`config.mk`:
```
export PLATFORM = ihp-sg13g2
export DESIGN_NAME = mult_div_unit
export DESIGN_NICKNAME = d
export VERILOG_FILES = /design/src/rtl/mult_div_unit.sv
export SDC_FILE = /design/constraint.sdc
export NUM_CORES = 1
export LEC_CHECK = 0
export BUFFER_PORTS_ARGS = -buffer_cell sg13g2_buf_2
export CAP_MARGIN = 20
export CORE_AREA = 20 20 338 341
export DETAILED_ROUTE_END_ITERATION = 12
export DIE_AREA = 0 0 358 361
export HOLD_SLACK_MARGIN = 0.08
export PLACE_DENSITY = 0.58
export SLEW_MARGIN = 0
export SYNTH_ARGS = -nofsm -noshare
export SYNTH_HDL_FRONTEND = slang
export SYNTH_SLANG_ARGS = --single-unit
export TNS_END_PERCENT = 10
```
`constraint.sdc`:
```
create_clock -name clk -period 3.3 [get_ports clk]
set_input_delay 0.33 -clock clk [delete_from_list [all_inputs] [get_ports clk]]
set_output_delay 0.33 -clock clk [all_outputs]
set_load 0.05 [all_outputs]
```
`src/rtl/mult_div_unit.sv`:
```
// Iterative multiply/divide unit owning HI/LO: shift-add multiply, restoring divide,
// WIDTH calculation cycles plus one sign-fix cycle.
module mult_div_unit #(
  parameter int WIDTH = 32
) (
  input  logic             clk,
  input  logic             rst_n,
  input  logic             sig_start,
  input  logic [1:0]       sig_op,
  input  logic [WIDTH-1:0] src_a,
  input  logic [WIDTH-1:0] src_b,
  input  logic             sig_flush,
  input  logic             sig_mthi,
  input  logic             sig_mtlo,
  input  logic [WIDTH-1:0] write_data,
  output logic [WIDTH-1:0] hi,
  output logic [WIDTH-1:0] lo,
  output logic             busy,
  output logic             done,
  output logic             div_by_zero
);

  localparam int CNT_W = $clog2(WIDTH + 1);
  localparam logic [1:0] S_IDLE = 2'd0;
  localparam logic [1:0] S_CALC = 2'd1;
  localparam logic [1:0] S_FIX  = 2'd2;

  function automatic logic [WIDTH-1:0] abs_val(input logic [WIDTH-1:0] x, input logic is_signed);
    if (is_signed && x[WIDTH-1]) abs_val = -x;
    else                         abs_val = x;
  endfunction

  logic [1:0]         state_q, state_d;
  logic [1:0]         op_q, op_d;
  logic [WIDTH-1:0]   a_q, a_d, b_q, b_d, a_raw_q, a_raw_d;
  logic [2*WIDTH-1:0] acc_q, acc_d;
  logic [CNT_W-1:0]   cnt_q, cnt_d;
  logic               neg_res_q, neg_res_d, neg_rem_q, neg_rem_d, dbz_q, dbz_d;
  logic [WIDTH-1:0]   hi_q, hi_d, lo_q, lo_d;
  logic               busy_q, busy_d, done_q, done_d, dbz_out_q, dbz_out_d;

  logic [WIDTH-1:0]   abs_a_s, abs_b_s, quo_fix_s, rem_fix_s;
  logic [WIDTH:0]     mul_sum_s, rem_shift_s, rem_diff_s;
  logic [2*WIDTH-1:0] mul_step_s, div_step_s, prod_fix_s;

  // Datapath: one multiply or divide iteration plus the final sign correction.
  always_comb begin
    abs_a_s     = abs_val(src_a, ~sig_op[0]);
    abs_b_s     = abs_val(src_b, ~sig_op[0]);
    mul_sum_s   = {1'b0, acc_q[2*WIDTH-1:WIDTH]} + (acc_q[0] ? {1'b0, a_q} : {(WIDTH+1){1'b0}});
    mul_step_s  = {mul_sum_s, acc_q[WIDTH-1:1]};
    rem_shift_s = {acc_q[2*WIDTH-1:WIDTH], acc_q[WIDTH-1]};
    rem_diff_s  = rem_shift_s - {1'b0, b_q};
    if (!rem_diff_s[WIDTH]) div_step_s = {rem_diff_s[WIDTH-1:0], acc_q[WIDTH-2:0], 1'b1};
    else                    div_step_s = {rem_shift_s[WIDTH-1:0], acc_q[WIDTH-2:0], 1'b0};
    prod_fix_s  = neg_res_q ? -acc_q : acc_q;
    quo_fix_s   = neg_res_q ? -acc_q[WIDTH-1:0] : acc_q[WIDTH-1:0];
    rem_fix_s   = neg_rem_q ? -acc_q[2*WIDTH-1:WIDTH] : acc_q[2*WIDTH-1:WIDTH];
  end

  // Next-state logic for the control FSM and the architectural HI/LO.
  always_comb begin
    state_d   = state_q;
    op_d      = op_q;
    a_d       = a_q;
    b_d       = b_q;
    a_raw_d   = a_raw_q;
    acc_d     = acc_q;
    cnt_d     = cnt_q;
    neg_res_d = neg_res_q;
    neg_rem_d = neg_rem_q;
    dbz_d     = dbz_q;
    hi_d      = hi_q;
    lo_d      = lo_q;
    busy_d    = busy_q;
    done_d    = 1'b0;
    dbz_out_d = 1'b0;
    case (state_q)
      S_IDLE: begin
        if (sig_mthi) hi_d = write_data;
        else          hi_d = hi_q;
        if (sig_mtlo) lo_d = write_data;
        else          lo_d = lo_q;
        if (sig_start && !sig_flush) begin
          op_d      = sig_op;
          a_d       = abs_a_s;
          b_d       = abs_b_s;
          a_raw_d   = src_a;
          // Divide keeps the dividend in the low half; multiply keeps the multiplier there.
          acc_d     = {{WIDTH{1'b0}}, (sig_op[1] ? abs_a_s : abs_b_s)};
          cnt_d     = CNT_W'(WIDTH);
          neg_res_d = ~sig_op[0] & (src_a[WIDTH-1] ^ src_b[WIDTH-1]);
          neg_rem_d = ~sig_op[0] & src_a[WIDTH-1];
          dbz_d     = sig_op[1] & (src_b == {WIDTH{1'b0}});
          busy_d    = 1'b1;
          state_d   = S_CALC;
        end else begin
          busy_d    = 1'b0;
          state_d   = S_IDLE;
        end
      end
      S_CALC: begin
        if (sig_flush) begin
          busy_d  = 1'b0;
          state_d = S_IDLE;
        end else begin
          acc_d = op_q[1] ? div_step_s : mul_step_s;
          cnt_d = cnt_q - CNT_W'(1);
          if (cnt_q == CNT_W'(1)) state_d = S_FIX;
          else                    state_d = S_CALC;
        end
      end
      S_FIX: begin
        busy_d  = 1'b0;
        state_d = S_IDLE;
        if (sig_flush) begin
          done_d = 1'b0;
        end else begin
          done_d = 1'b1;
          if (!op_q[1]) begin
            hi_d = prod_fix_s[2*WIDTH-1:WIDTH];
            lo_d = prod_fix_s[WIDTH-1:0];
          end else if (dbz_q) begin
            hi_d      = a_raw_q;
            lo_d      = {WIDTH{1'b1}};
            dbz_out_d = 1'b1;
          end else begin
            hi_d = rem_fix_s;
            lo_d = quo_fix_s;
          end
        end
      end
      default: begin
        busy_d  = 1'b0;
        state_d = S_IDLE;
      end
    endcase
  end

  // State registers with asynchronous active-low reset.
  always_ff @(posedge clk or negedge rst_n) begin
    if (!rst_n) begin
      state_q   <= S_IDLE;
      op_q      <= 2'b00;
      a_q       <= '0;
      b_q       <= '0;
      a_raw_q   <= '0;
      acc_q     <= '0;
      cnt_q     <= '0;
      neg_res_q <= 1'b0;
      neg_rem_q <= 1'b0;
      dbz_q     <= 1'b0;
      hi_q      <= '0;
      lo_q      <= '0;
      busy_q    <= 1'b0;
      done_q    <= 1'b0;
      dbz_out_q <= 1'b0;
    end else begin
      state_q   <= state_d;
      op_q      <= op_d;
      a_q       <= a_d;
      b_q       <= b_d;
      a_raw_q   <= a_raw_d;
      acc_q     <= acc_d;
      cnt_q     <= cnt_d;
      neg_res_q <= neg_res_d;
      neg_rem_q <= neg_rem_d;
      dbz_q     <= dbz_d;
      hi_q      <= hi_d;
      lo_q      <= lo_d;
      busy_q    <= busy_d;
      done_q    <= done_d;
      dbz_out_q <= dbz_out_d;
    end
  end

  assign hi          = hi_q;
  assign lo          = lo_q;
  assign busy        = busy_q;
  assign done        = done_q;
  assign div_by_zero = dbz_out_q;

endmodule

```
`ihp-sg13g2_excerpts/config.mk`:
```
# From ihp-sg13g2/config.mk (excerpt)
# A value set with ?= is a default, which the design's own settings replace.
export DONT_USE_CELLS += \
sg13g2_lgcp_1 \
sg13g2_sighold \
sg13g2_slgcp_1 \
sg13g2_dfrbp_2
export CORE_MARGIN ?= 17.5
export PLACE_DENSITY ?= 0.65
export MIN_ROUTING_LAYER    ?= Metal2
export MAX_ROUTING_LAYER    ?= Metal5
```
`ihp-sg13g2_excerpts/tech.lef`:
```
# From ihp-sg13g2/lef/sg13g2_tech.lef (excerpt)
LAYER Metal2
  TYPE ROUTING ;
  DIRECTION VERTICAL ;
  PITCH 0.48 ;
  WIDTH 0.20 ;
END Metal2
LAYER Metal3
  TYPE ROUTING ;
  DIRECTION HORIZONTAL ;
  PITCH 0.42 ;
  WIDTH 0.20 ;
END Metal3
LAYER Metal4
  TYPE ROUTING ;
  DIRECTION VERTICAL ;
  PITCH 0.48 ;
  WIDTH 0.20 ;
END Metal4
LAYER Metal5
  TYPE ROUTING ;
  DIRECTION HORIZONTAL ;
  PITCH 0.42 ;
  WIDTH 0.20 ;
END Metal5
# From ihp-sg13g2/lef/sg13g2_stdcell.lef (excerpt)
SITE CoreSite
  CLASS CORE ;
  SIZE 0.48 BY 3.78 ;
END CoreSite
```
`ihp-sg13g2_excerpts/setRC.tcl`:
```
# From ihp-sg13g2/setRC.tcl (excerpt)
# kohm/um and pF/um, for estimates until the routed wires are extracted.
set_layer_rc -layer Metal2 -resistance 2.53519E-03 -capacitance 1.69121E-04
set_layer_rc -layer Metal3 -resistance 1.54329E-03 -capacitance 1.82832E-04
set_layer_rc -layer Metal4 -resistance 6.31424E-04 -capacitance 1.66454E-04
set_layer_rc -layer Metal5 -resistance 6.84051E-04 -capacitance 8.57431E-05
set_wire_rc -signal -resistance 2.07259E-03 -capacitance 1.73072E-04
set_wire_rc -clock -resistance 2.48603E-03 -capacitance 1.44812E-04
```
`ihp-sg13g2_excerpts/cells.lib`:
```
/* Parts of the Liberty data used for synthesis and timing (excerpt, values as in the source).
   Cells: for some kinds of gate, the type with the most instances after synthesis of run 1. Some
   cells of the worst setup path after synthesis of run 1 are included. Delay tables are given for
   some arcs of that path, cut to the rows and columns near its slews and loads. Of an arc's
   conditions, only those that set its delay on the path are kept. Further tables are examples, with
   their first few index points only. Other cells, attributes and tables are omitted. */
/* ihp-sg13g2/lib/sg13g2_stdcell_typ_1p20V_25C.lib */
library (sg13g2_stdcell_typ_1p20V_25C) {
  delay_model : table_lookup;
  capacitive_load_unit (1,pf);
  leakage_power_unit : "1pW";
  time_unit : "1ns";
  voltage_unit : "1V";
  nom_temperature : 25;
  nom_voltage : 1.2;
  operating_conditions (sg13g2_stdcell_typ_1p20V_25C) {
    process : 1;
    temperature : 25;
    voltage : 1.2;
  }
  power_lut_template (POWER_7x7ds1) {
    variable_1 : input_transition_time;
    variable_2 : total_output_net_capacitance;
  }
  lu_table_template (TIMING_DELAY_7x7ds1) {
    variable_1 : input_net_transition;
    variable_2 : total_output_net_capacitance;
  }
  cell (sg13g2_buf_1) {
    area : 7.2576;
    cell_leakage_power : 110.317;
    pin (X) {
      direction : "output";
      function : "A";
      timing () {
        related_pin : "A";
        timing_sense : positive_unate;
        timing_type : combinational;
        cell_fall (TIMING_DELAY_7x7ds1) {
          index_1 ("0.0186, 0.0966");
          index_2 ("0.001, 0.0234");
          values ( \
            "0.0526983, 0.107891", \
            "0.0854813, 0.142136" \
          );
        }
      }
    }
    pin (A) {
      direction : "input";
      capacitance : 0.00226339;
    }
  }
  cell (sg13g2_dfrbpq_1) {
    area : 48.9888;
    pin (Q) {
      direction : "output";
      function : "IQ";
      timing () {
        related_pin : "CLK";
        timing_sense : non_unate;
        timing_type : rising_edge;
        cell_fall (TIMING_DELAY_7x7ds1) {
          index_1 ("0.0186, 0.0966");
          index_2 ("0.001, 0.0234");
          values ( \
            "0.154285, 0.209118", \
            "0.191894, 0.246853" \
          );
        }
      }
    }
    pin (CLK) {
      direction : "input";
      capacitance : 0.00276968;
    }
    pin (D) {
      direction : "input";
      capacitance : 0.00141962;
    }
    pin (RESET_B) {
      direction : "input";
      capacitance : 0.00508666;
    }
    ff (IQ,IQN) {
      clear : "RESET_B'";
      clocked_on : "CLK";
      next_state : "D";
    }
  }
  cell (sg13g2_nand2_1) {
    area : 7.2576;
    cell_leakage_power : 81.2456;
    pin (Y) {
      direction : "output";
      function : "!(A*B)";
      internal_power () {
        related_pin : "B";
        rise_power (POWER_7x7ds1) {
          index_1 ("0.0186, 0.0966");
          index_2 ("0.001, 0.0234");
          values ( \
            "0.00191815, 0.00206323", \
            "0.00176814, 0.00192937" \
          );
        }
      }
    }
    pin (A) {
      direction : "input";
      capacitance : 0.00288593;
    }
    pin (B) {
      direction : "input";
      capacitance : 0.00297812;
    }
  }
  cell (sg13g2_nand3b_1) {
    area : 12.7008;
    pin (Y) {
      direction : "output";
      function : "!(!A_N*B*C)";
      timing () {
        related_pin : "A_N";
        timing_sense : positive_unate;
        timing_type : combinational;
        cell_rise (TIMING_DELAY_7x7ds1) {
          index_1 ("0.0966, 0.174, 0.3294");
          index_2 ("0.001, 0.0234, 0.039");
          values ( \
            "0.088347, 0.153572, 0.19705", \
            "0.109583, 0.17525, 0.218786", \
            "0.139806, 0.207043, 0.25019" \
          );
        }
      }
    }
    pin (A_N) {
      direction : "input";
      capacitance : 0.00222256;
    }
    pin (B) {
      direction : "input";
      capacitance : 0.00297309;
    }
    pin (C) {
      direction : "input";
      capacitance : 0.00298984;
    }
  }
  cell (sg13g2_o21ai_1) {
    area : 9.072;
    cell_leakage_power : 126.64;
    pin (Y) {
      direction : "output";
      function : "!((A1+A2)*B1)";
      timing () {
        related_pin : "B1";
        timing_sense : negative_unate;
        timing_type : combinational;
        when : "(!A1 * A2)";
        cell_fall (TIMING_DELAY_7x7ds1) {
          index_1 ("0.0186, 0.0966");
          index_2 ("0.001, 0.0234, 0.039");
          values ( \
            "0.0305325, 0.125421, 0.189685", \
            "0.0513187, 0.164905, 0.230136" \
          );
        }
      }
      internal_power () {
        related_pin : "B1";
        rise_power (POWER_7x7ds1) {
          index_1 ("0.0186, 0.0966");
          index_2 ("0.001, 0.0234");
          values ( \
            "0.00172614, 0.00224959", \
            "0.00156982, 0.00200902" \
          );
        }
      }
    }
    pin (A1) {
      direction : "input";
      capacitance : 0.00337155;
    }
    pin (A2) {
      direction : "input";
      capacitance : 0.0033406;
    }
    pin (B1) {
      direction : "input";
      capacitance : 0.00320963;
    }
  }
}
```
* Yosys cells after proc, flatten, opt, wreduce, memory -nomap -nowiden *
Index checks and enable logic that the tools add are counted.

storage, ports and cells
  flip-flop bits (word level) = 240
  bits in latches = 0
  memory bits (writable) = 0
  ROM bits = 0
  logic and storage cells = 87
  memories = 0

operators by class
  add/sub/neg operators = 8
  multiply operators = 0
  divide/modulo/power cells = 0
  magnitude comparators = 0
  eq/ne operators = 9
  shift-type cells = 0
  mux-type cells = 38
  bitwise gates (word level) = 5
  reductions and logical operators = 12

operators with widths
  operator                                                             number
  32-bit 2-to-1 mux                                                    14
  64-bit 2-to-1 mux                                                    5
  32-bit negation                                                      4
  32-bit one-hot mux with 2 select lines                               2
  64-bit one-hot mux with 2 select lines                               1
  64-bit negation                                                      1
  32-bit by 32-bit adder with 33-bit output                            1
  33-bit by 32-bit subtractor with 33-bit output                       1
  32-bit zero test                                                     1
  6-bit 2-to-1 mux                                                     2
  2-bit != test (second input constant)                                6
  6-bit one-hot mux with 2 select lines                                1
  1-bit 2-to-1 mux                                                     9
  3-bit AND reduction                                                  3
  6-bit by 1-bit == test with 1-bit output (second input constant)     1
  6-bit by 1-bit subtractor with 6-bit output (second input constant)  1
  2-bit 2-to-1 mux                                                     2
  2-bit one-hot mux with 2 select lines                                1
  2-bit nonzero test                                                   2
  1-bit AND                                                            3
  1-bit logical AND                                                    3
  2-bit by 1-bit == test with 1-bit output (second input constant)     1
  2-bit == test (second input constant)                                1
  2-bit zero test                                                      1
  5 further kinds                                                      5

* Longest topological paths before layout *
Gate-level depths: netlist of run 1.

  depth in word-level cells = 6
  gate-level depth with buffers = 21

* Least setup slack after synthesis of run 1 *
Ideal clock, no wire load.

  kind = flip-flop to flip-flop
  from = reg acc_q[0]
  to = reg hi_q[26], in the netlist hi[26]
  setup time = 121 ps
  data arrival time = 2,454 ps
  slack = 725 ps
  stages on the path, launching flop included = 22
  clock period less this slack = 2,575 ps
  cells stage by stage = dfrbpq_1 -> buf_4 -> or4_1 -> buf_4 -> or3_1 -> buf_1 -> or4_1 -> buf_2 -> nor4_2 -> nand4_1 -> or2_1 -> buf_2 -> or4_1 -> buf_4 -> or2_1 -> buf_8 -> nand2_2 -> buf_8 -> buf_8 -> o21ai_1 -> a221oi_1 -> nand3b_1

between the ends
  cells in the longest elaborated chain, start to end = 5

RTL lines
  element                                 line  RTL
  start, declared                         36    logic [2*WIDTH-1:0] acc_q, acc_d;
  start signal, assigned                  148   acc_q <= '0;
  start signal, assigned                  164   acc_q <= acc_d;
  64-bit negation                         56    prod_fix_s = neg_res_q ? -acc_q : acc_q;
  64-bit 2-to-1 mux                       56
  32-bit 2-to-1 mux                       120   if (!op_q[1]) begin
  32-bit 2-to-1 mux                       116   if (sig_flush) begin
  32-bit one-hot mux with 2 select lines  78    case (state_q)
  end signal, assigned                    169   hi_q <= hi_d;
  end, declared                           39    logic [WIDTH-1:0] hi_q, hi_d, lo_q, lo_d;

Every way passes these cells. The select of a mux whose other input is x is not followed.
A chain may end at the register's enable or synchronous reset.

* Final worst setup path of run 1 *
  from = reg acc_q[0]
  to = reg hi_q[19], in the netlist hi[19]

Same word-level chain as after synthesis.

* Cells and area after synthesis of run 1, for the excerpt's cell types *
instances and area
  cell              number  total area (sq um)
  o21ai_1           322     2,921.2
  nand2_1           270     1,959.6
  buf_1             265     1,923.3
  dfrbpq_1          238     11,659.3
  nand3b_1          17      215.9
  other types (35)  1,539   16,478.2
  total             2,651   35,157.5

* Cell delays on the worst setup path before layout of run 1 *
Ideal clock, no wire load.

start of the path
  kind = flip-flop to flip-flop
  clock arrival at the launching flip-flop = 0.0000 ns

arcs
  cell      arc     edges       slew at the input (ns)  load capacitance (pF)  cell delay (ns)  arrival at the output (ns)
  dfrbpq_1  CLK->Q  rise->fall  0.0000                  0.0036                 0.1515           0.1515
  buf_4     A->X    fall->fall  0.0218                  0.0255                 0.0810           0.2325
  or4_1     A->X    fall->fall  0.0343                  0.0036                 0.2015           0.4340
  buf_4     A->X    fall->fall  0.0438                  0.0148                 0.0842           0.5182
  or3_1     B->X    fall->fall  0.0273                  0.0022                 0.1354           0.6535
  buf_1     A->X    fall->fall  0.0321                  0.0110                 0.0832           0.7368
  or4_1     C->X    fall->fall  0.0440                  0.0026                 0.1807           0.9175
  buf_2     A->X    fall->fall  0.0415                  0.0104                 0.0845           1.0020
  nor4_2    D->Y    fall->rise  0.0301                  0.0183                 0.1709           1.1728
  nand4_1   C->Y    rise->fall  0.2156                  0.0051                 0.1658           1.3386
  or2_1     B->X    fall->fall  0.1097                  0.0026                 0.1264           1.4650
  buf_2     A->X    fall->fall  0.0287                  0.0111                 0.0794           1.5444
  or4_1     D->X    fall->fall  0.0307                  0.0036                 0.1546           1.6990
  buf_4     A->X    fall->fall  0.0439                  0.0106                 0.0812           1.7803
  or2_1     B->X    fall->fall  0.0242                  0.0084                 0.1098           1.8901
  buf_8     A->X    fall->fall  0.0437                  0.0312                 0.0857           1.9758
  nand2_2   B->Y    fall->rise  0.0280                  0.0147                 0.0478           2.0236
  buf_8     A->X    rise->rise  0.0488                  0.0368                 0.0846           2.1082
  buf_8     A->X    rise->rise  0.0329                  0.0307                 0.0745           2.1826
  o21ai_1   B1->Y   rise->fall  0.0293                  0.0030                 0.0419           2.2245
  a221oi_1  A2->Y   fall->rise  0.0435                  0.0022                 0.1395           2.3640
  nand3b_1  A_N->Y  rise->rise  0.0986                  0.0014                 0.0901           2.4540

at the end point
  data arrival time = 2.4540 ns
  required time = 3.1792 ns
  slack = 0.7252 ns

==> impl_metrics.tcl, run 1 <==
set metrics [dict create \
    clock_skew_ns 0.00874 \
    wl_metal3_mm 47.3 \
    power_mw 14.0 \
    arrival_ns 3.19 \
    fp.dieW_um 358 \
    crit_start "acc_q[0]$_DFFE_PN0P_" \
    crit_path_frequent_cell "or4_1" \
    gp_congestion 0.551 \
    yosysSeqAreaShare 0.332 \
    seqCellArea_um2 11700 \
    num_io_pins 171 \
    nNetsFinal 2925 \
    portBuffers 170 \
    cts_max_level 3 \
    yosysTopAreaCellShare 0.332 \
    finalHoldViolCount 0 \
    maxCapViolations 0 \
    synth_cell_types 40 \
    cts_tree "done" \
    metal2_length_mm 46.4 \
    path_cells "or4_1, or3_1, or4_1, nor4_2, nand4_1, or2_1, or4_1, or2_1, nand2_2, buf_1, buf_1, o21ai_1, a21oi_1, o21ai_1, nand3_1" \
    required_ns 3.45 \
    synthXorXnorAreaFrac 0.0826 \
    path_class "flip-flop to flip-flop" \
    yosys.area_share.simple 0.231 \
    synth_mux_area_frac 0.0341 \
    antenna_found_initial 0 \
    cts_sinks 238 \
    core.rowCount 84 \
    synthCells 2651 \
    syn-mean-instance-area_um2 13.3 \
    worstHoldStart "write_data[19]" \
    num_vias 19605 \
    clock_latency_ns 0.27 \
    diodes 0 \
    synth_comb_area_leader "simple AND/OR/NAND/NOR gates" \
    worst_hold_path_type "input pin to flip-flop" \
    syn_nets 2755 \
    metal4_wirelength_mm 4.51 \
    drv_fanout 0 \
    die_area_um2 129000 \
    grt_max_degree 9 \
    num-fill-cells 6543 \
    die_y_um 361 \
    fin_crit_ns 3.04 \
    cts_root_buf "buf_16" \
    r2r_setup_slack_ns 0.26 \
    p_per_area_nw_per_um2 369 \
    fin_area_um2 37900 \
    setup_violations 0 \
    cp-end-kind "flip-flop" \
    outcome "complete, no violations" \
    leakage_nw 4110 \
    tns_ns 0 \
    clk_pin_slew_ns 0.02 \
    drv_slew 0 \
    place_ws_ns 0.205 \
    multi_input_area_um2 20000 \
    drc 0 \
    startpoint_type "flip-flop" \
    synthTopCellsByArea "dfrbpq_1 33%, o21ai_1 8.3%, a21oi_1 6.5%" \
    r2r-start "acc_q[0]$_DFFE_PN0P_" \
    dominantRegCellSynth "dfrbpq_1" \
    worst_slack_ns 0.260 \
    drt_iter0_drc 1551 \
    post-dp-hpwl_mm 82.0 \
    grt_pass1_vias 19330 \
    irDropWorstVdd_uv 9890 \
    grt_usage 0.0974 \
    max_stage_delay_ns 0.31 \
    cpMaxStageDelayCell "or4_1" \
    slew_headroom 0.776 \
    tightest_slew_ns 0.562 \
    first_pass_iters 5 \
    clk_path_buf_depth 3 \
    fmax_ghz 0.329 \
    postCtsSetupBuffers 0 \
    grt_first_pass_wirelength_mm 146 \
    tapCellCount 0 \
    initial_utilization 0.348 \
    whs_ns 0.265 \
    drtAntennaViolNets 0 \
    drive_gt1_frac 0.0882 \
    dpl-instance-area_um2 36000 \
    routed.top_layer "Metal5" \
    syn_to_final_growth_pct 7.79 \
    yosysTopAreaCell "dfrbpq_1" \
    cts.hold.buffers_added 0 \
    routed_wl_mm 99.2 \
    route.detailed.wl_per_inst_um 35.1 \
    overflow 0 \
    cts_buffers 39 \
    core_region_area_um2 101000 \
    synth_compound_area_frac 0.220 \
    ys_seq_elements 238 \
    fin_crit_sh 0.921 \
    vias_per_cell 6.95 \
    critical_path_peak_fanout 7 \
    syn-cell-area_um2 35200 \
    yosysWarnings 1 \
    rsz0062_at_grt "false" \
]
-- layout by cell type, fill, tap and decap left out, types with 5 or more instances in the layout --
master    count
o21ai_1     322
buf_1       295
nand2_1     270
a21oi_1     251
dfrbpq_1    238
nor2_1      177
buf_2       176
xnor2_1     121
inv_1       109
nand3_1     100
xor2_1       79
a221oi_1     73
a21o_1       71
mux2_1       65
nand2b_1     61
a22oi_1      52
nor3_1       51
nor2b_1      43
buf_16       41
or2_1        33
and2_1       33
nand4_1      30
nor4_1       28
or4_1        19
nand3b_1     17
or3_1        17
and3_1       14
nor4_2        8
nor3_2        5
-- repair_timing --
action                                  CTS  global route
endpoints found under the setup margin    0             3
hold endpoints to repair                  0             0
gates resized for setup                   0             1
-- Yosys cell counts (all sizes together) (33+ instances only) --
cell type and count:
and2 33, xor2 79, o21ai 322, nor2 179, nor4 36, nand3 100
buf 345, xnor2 121, or2 34, inv 111, nand2 273, a21oi 252
mux2 66, nor3 56, nand2b 65, a221oi 73, nor2b 44, dfrbpq 238
a22oi 52, a21o 71
-- path summary, 6_finish.rpt --
path                       cells past startpoint                endpoint
max in group asynchronous                      5     a_q[12]$_DFFE_PN0P_
min reg2reg                                    2  a_raw_q[4]$_DFFE_PN0P_
max                                           15      hi[19]$_DFFE_PN0P_
max reg2reg                                   15      hi[19]$_DFFE_PN0P_
min in group asynchronous                      2   acc_q[23]$_DFFE_PN0P_
min                                            3      hi[19]$_DFFE_PN0P_
-- stage by stage --
step,utilization,instances
floorplan,-,2651
global placement,0.357,2780
detailed placement,0.357,2780
CTS,0.376,2822
global route,0.376,2822
finish,0.376,2822
-- cells by family after synthesis --
group,count (synthesis)
AO/OA/AOI/OAI,770
XOR/XNOR,200
buffers and inverters,456
flip-flops,238
multiplexers,66
AND/OR/NAND/NOR,921
-- registers in the layout (all words and copies together) (netlist names) --
register	cells
acc_q	64
a_q	32
b_q	32
hi	32
lo	32
a_raw_q	31
cnt_q	6
state_q	2
busy	1
dbz_q	1
div_by_zero	1
done	1
neg_rem_q	1
neg_res_q	1
op_q	1
-- area by class of cell --
cell class,instances,area share
Clock buffer,41,0.0491
Clock inverter,1,0.000191
Inverter,111,0.0160
Multi-Input combinational cell,1957,0.527
Sequential cell,238,0.308
Timing Repair Buffer,474,0.100
-- critical path, delay by kind of cell, from the launching register on --
| kind | cells | cell delay, ns |
|---|---|---|
| AOI/OAI and AO/OA | 3 | 0.25 |
| DFF | 1 | 0.29 |
| and+or+nand+nor | 10 | 2.00 |
| buffers and inverters | 2 | 0.37 |
-- per-layer routing --
metal,vias up,global-route usage
Metal1,9566,-
Metal5,-,0.00222
Metal2,9217,0.221
Metal4,44,0.00220
Metal3,778,0.169
-- report_power, final --
group | internal (mW) | switching [mW]
clock | 1.81 | 0.947
combinational | 2.02 | 3.50
sequential | 4.98 | 0.726
total | 8.81 | 5.17
No activity file was read; power rests on OpenSTA's default activity.
==> run 2, diff against run 1 <==
PLACE_DENSITY = 0.53   (was 0.58)
==> impl_metrics.tcl, run 2 (synthesized netlist as in run 1, its figures left out) <==
set metrics [dict create \
    outcome "complete, no violations" \
    tapCellCount 0 \
    pwr-share-clk 0.198 \
    setup_violations 0 \
    tns_ns 0 \
    route.detailed.wl_per_inst_um 36.2 \
    leakage_nw 4100 \
    vias_per_cell 6.93 \
    whs_ns 0.273 \
    cts.hold.buffers_added 0 \
    cts_tree "done" \
    fp.dieW_um 358 \
    fin_util 0.376 \
    critical_path_peak_fanout 5 \
    startpoint_type "input pin" \
    clk_path_buf_depth 3 \
    drv_slew 0 \
    required_ns 3.33 \
    worst_hold_path_type "input pin to flip-flop" \
    drv_fanout 0 \
    initial_utilization 0.348 \
    die_y_um 361 \
    comb_power_share 0.401 \
    postCtsSetupBuffers 0 \
    clock_skew_ns 0.0121 \
    maxCapViolations 0 \
    syn_to_final_growth_pct 7.97 \
    worstHoldStart "write_data[14]" \
    layout_commonest_cell "o21ai_1" \
    first_pass_iters 6 \
    clock_latency_ns 0.27 \
    arrival_ns 3.07 \
    cts_max_level 3 \
    grt_first_pass_wirelength_mm 149 \
    power.share.switching 0.372 \
    cts_resized 0 \
    drc 0 \
    dpl-instance-area_um2 36100 \
    slew_headroom 0.763 \
    min_to "hi[14]$_DFFE_PN0P_" \
    cts_root_buf "buf_16" \
    cp-end-kind "flip-flop" \
    drtAntennaViolNets 0 \
    path_class "input pin to flip-flop" \
    core.rowCount 84 \
    r2r_setup_slack_ns 0.28 \
    irDropWorstVdd_uv 7820 \
    final_cell_mix "322 x o21ai_1, 285 x buf_1, 270 x nand2_1, 251 x a21oi_1, 238 x dfrbpq_1" \
    switchingPower_mw 5.26 \
    grt_max_degree 9 \
    drt_iter0_drc 1172 \
    fin_crit_sh 0.921 \
    p_per_area_nw_per_um2 372 \
    tightest_slew_ns 0.593 \
    core_region_area_um2 101000 \
    num_io_pins 171 \
    drive_gt1_frac 0.0927 \
    nNetsFinal 2929 \
    clk_pin_slew_ns 0.02 \
    finalHoldViolCount 0 \
    routed_wl_mm 102 \
    gp_congestion 0.544 \
    num_vias 19585 \
    antenna_found_initial 0 \
    overflow 0 \
    r2r-start "acc_q[0]$_DFFE_PN0P_" \
    portBuffers 170 \
    r2r_end "acc_q[61]$_DFFE_PN0P_" \
    fmax_ghz 0.329 \
    cts_sinks 238 \
    grt_pass1_vias 19411 \
    power.internal_mw 8.85 \
    fin_crit_ns 3.04 \
    diodes 0 \
    hold_depth 3 \
    rsz0062_at_grt "false" \
    die_area_um2 129000 \
    ff2ff_path_depth 17 \
    largest_reg_flops 64 \
    largest_register "acc_q" \
    fin_area_um2 38000 \
    p_seq_frac 0.401 \
    grt_usage 0.100 \
    post-dp-hpwl_mm 84.7 \
    cts_buffers 39 \
]
==> run 2: changes by cell type in the layout (fill, tap and decap cells not counted), sizes merged <==
cell	before	now
buf	515	519
==> run 2: how the worst max path moves through the flow <==
stage                                     from                     to  slack (ns)  cells after the start
after detailed placement              src_b[0]  acc_q[31]$_DFFE_PN0P_        0.08                     14
after CTS                 acc_q[0]$_DFFE_PN0P_  acc_q[61]$_DFFE_PN0P_        0.34                     17
after global routing      acc_q[0]$_DFFE_PN0P_  acc_q[62]$_DFFE_PN0P_        0.05                     17
after global placement                src_b[0]  acc_q[31]$_DFFE_PN0P_        0.14                     14
after floorplan           acc_q[0]$_DFFE_PN0P_     hi[26]$_DFFE_PN0P_        0.73                     21
final                                 src_a[1]  acc_q[31]$_DFFE_PN0P_        0.26                     14
==> run 2: worst max-delay path, cell delays in order <==
cell and delay (ns):
buf_2 0.10, nor4_2 0.20, nand4_1 0.24, nor4_2 0.28, and4_1 0.40, nand4_1 0.28
nor3_2 0.14, nand2b_2 0.08, or3_1 0.17, nor3_2 0.09, nor2b_1 0.13, o21ai_1 0.10
mux2_1 0.17, a221oi_1 0.36
==> run 2: layer usage <==
metal   GRT usage  vias up  wire, µm
Metal1          -     9585         -
Metal2      0.225     9346     48100
Metal3      0.177      632     49600
Metal4    0.00350       22      4380
Metal5          0        -       140
==> run 2: per-stage QoR <==
step | cells | total power, mW | worst slack [ns]
after floorplan | 2651 | 9.63 | 0.725
after detailed placement | 2784 | 11.2 | 0.0833
final | 2826 | 14.1 | 0.261
after CTS | 2826 | 14.0 | 0.343
after global routing | 2826 | 14.8 | 0.0474
after global placement | 2784 | 11.2 | 0.139
==> run 2: area by class of cell <==
cell class              instances  area, µm²
clock buffers                  41       1860
inverters                     111        608
clock inverters                 1       7.26
flip-flops and latches        238      11700
multi-input cells            1957      20000
repair buffers                478       3870
fillers                      6612      62900
==> run 2: power by group through the flow <==
stage          clock (mW)  sequential (mW)  combinational, mW
2_1_floorplan           0             5.42               4.21
3_3_place_gp            0             5.67               5.49
3_5_place_dp            0             5.68               5.55
4_1_cts              2.80             5.66               5.57
5_1_grt              2.91             5.76               6.15
6_report             2.80             5.66               5.66
==> run 3, diff against run 2 <==
CORE_AREA = 20 20 311 372   (was 20 20 338 341)
DIE_AREA = 0 0 331 392   (was 0 0 358 361)
==> impl_metrics.tcl, run 3 (synthesized netlist as in run 1, its figures left out) <==
set metrics [dict create \
    outcome "complete, no violations" \
    clock_skew_ns 0.0115 \
    fp.dieW_um 331 \
    drtAntennaViolNets 0 \
    cts_sinks 238 \
    path_cells "buf_4, buf_2, buf_1, a21oi_1, or3_1, or3_1, nor4_1, buf_1, o21ai_1, o21ai_1, a221oi_1, nor4_2, nor4_1, o21ai_1, nand3_1, mux2_1, o21ai_1, a21o_1" \
    path_buf_inv 4 \
    nNetsFinal 2936 \
    core.rowCount 92 \
    cts_root_buf "buf_16" \
    required_ns 3.46 \
    startpoint_type "flip-flop" \
    grt_usage 0.103 \
    r2r_setup_slack_ns 0.26 \
    cts_max_level 3 \
    seqCellArea_um2 11700 \
    core_region_area_um2 101000 \
    clock_latency_ns 0.28 \
    grt_pass1_vias 19338 \
    cts_resized 0 \
    overflow 0 \
    num-fill-cells 6631 \
    layout_commonest_cell "o21ai_1" \
    drive_gt1_frac 0.0950 \
    fmax_ghz 0.329 \
    grt_max_degree 9 \
    place_ws_ns 0.149 \
    clk_pin_slew_ns 0.03 \
    path_class "flip-flop to flip-flop" \
    worst_slack_ns 0.263 \
    clk_path_buf_depth 3 \
    rsz0062_at_grt "false" \
    tns_ns 0 \
    die_area_um2 130000 \
    cpMaxStageDelayCell "dfrbpq_1" \
    arrival_ns 3.20 \
    post-dp-hpwl_mm 87.1 \
    power_mw 14.2 \
    first_pass_iters 4 \
    diodes 0 \
    gp_congestion 0.544 \
    multi_input_area_um2 20000 \
    crit_family "simple AND/OR/NAND/NOR gates" \
    die_y_um 392 \
    cts_tree "done" \
    p_per_area_nw_per_um2 371 \
    drc 0 \
    max_stage_delay_ns 0.29 \
    routed_wl_mm 105 \
    fin_crit_sh 0.920 \
    crit_path_frequent_cell "o21ai_1" \
    crit_end "acc_q[61]$_DFFE_PN0P_" \
    num_vias 20037 \
    leakage_nw 4090 \
    crit_start "acc_q[0]$_DFFE_PN0P_" \
    critical_path_peak_fanout 8 \
    worst_hold_path_type "input pin to flip-flop" \
    drv_fanout 0 \
    largest_register "acc_q" \
    irDropWorstVdd_uv 6830 \
    grt_first_pass_wirelength_mm 152 \
    tightest_slew_ns 0.587 \
    postCtsSetupBuffers 0 \
    worst-path-stages 18 \
    ff2ff_path_depth 18 \
    cts.hold.buffers_added 0 \
    setup_violations 0 \
    r2r-start "acc_q[0]$_DFFE_PN0P_" \
    maxCapViolations 0 \
    route.detailed.wl_per_inst_um 37.1 \
    vias_per_cell 7.07 \
    cp-end-kind "flip-flop" \
    finalHoldViolCount 0 \
    final_cell_mix "322 x o21ai_1, 287 x buf_1, 270 x nand2_1, 251 x a21oi_1, 238 x dfrbpq_1" \
    syn_to_final_growth_pct 8.39 \
    r2r_end "acc_q[61]$_DFFE_PN0P_" \
    drv_slew 0 \
    initial_utilization 0.348 \
    drt_iter0_drc 1363 \
    tapCellCount 0 \
    fin_crit_ns 3.04 \
    num_io_pins 171 \
    portBuffers 170 \
    largest_reg_flops 64 \
    cts_buffers 39 \
    antenna_found_initial 0 \
    slew_headroom 0.766 \
]
## run 3: how the worst min path moves through the flow
stage,from,endpoint,cells past startpoint
3_5_place_dp,hi[17]$_DFFE_PN0P_,hi[17]$_DFFE_PN0P_,2
2_1_floorplan,a_q[31]$_DFFE_PN0P_,a_q[31]$_DFFE_PN0P_,2
5_1_grt,src_a[7],a_raw_q[7]$_DFFE_PN0P_,2
4_1_cts,write_data[14],hi[14]$_DFFE_PN0P_,3
6_report,write_data[14],hi[14]$_DFFE_PN0P_,3
3_3_place_gp,a_raw_q[21]$_DFFE_PN0P_,a_raw_q[21]$_DFFE_PN0P_,2
## run 3: routing by layer
metal   up-vias  wire [µm]  GRT usage
Metal1     9619          -          -
Metal2     9624      53700      0.256
Metal3      759      45400      0.161
Metal4       35       5800    0.00514
Metal5        -        202          0
## run 3: final cells by class
| type | count | area share |
|---|---|---|
| timing repair buffer | 485 | 0.105 |
| multi-input combinational | 1957 | 0.524 |
| clock inverter | 1 | 0.000190 |
| sequential | 238 | 0.306 |
| clock buffer | 41 | 0.0488 |
| inverter | 111 | 0.0159 |
## run 3: stage by stage
stage | cell area [µm²] | utilization | cells | hold WS (ns)
2_1_floorplan | 35200 | - | 2651 | 0.263
4_1_cts | 38100 | 0.377 | 2833 | 0.224
3_5_place_dp | 36200 | 0.359 | 2791 | 0.278
3_3_place_gp | 36200 | 0.359 | 2791 | 0.275
5_1_grt | 38100 | 0.377 | 2833 | 0.229
6_report | 38100 | 0.377 | 2833 | 0.280
## run 3: where the power goes
part	switching (mW)	internal [mW]
Sequential	0.672	4.98
Clock	0.981	1.81
Combinational	3.60	2.11
Total	5.25	8.90
## run 3: worst min-delay path, cell delays in order
cell,delay (ns)
buf_2,0.07
nand3_1,0.04
nand3_1,0.07
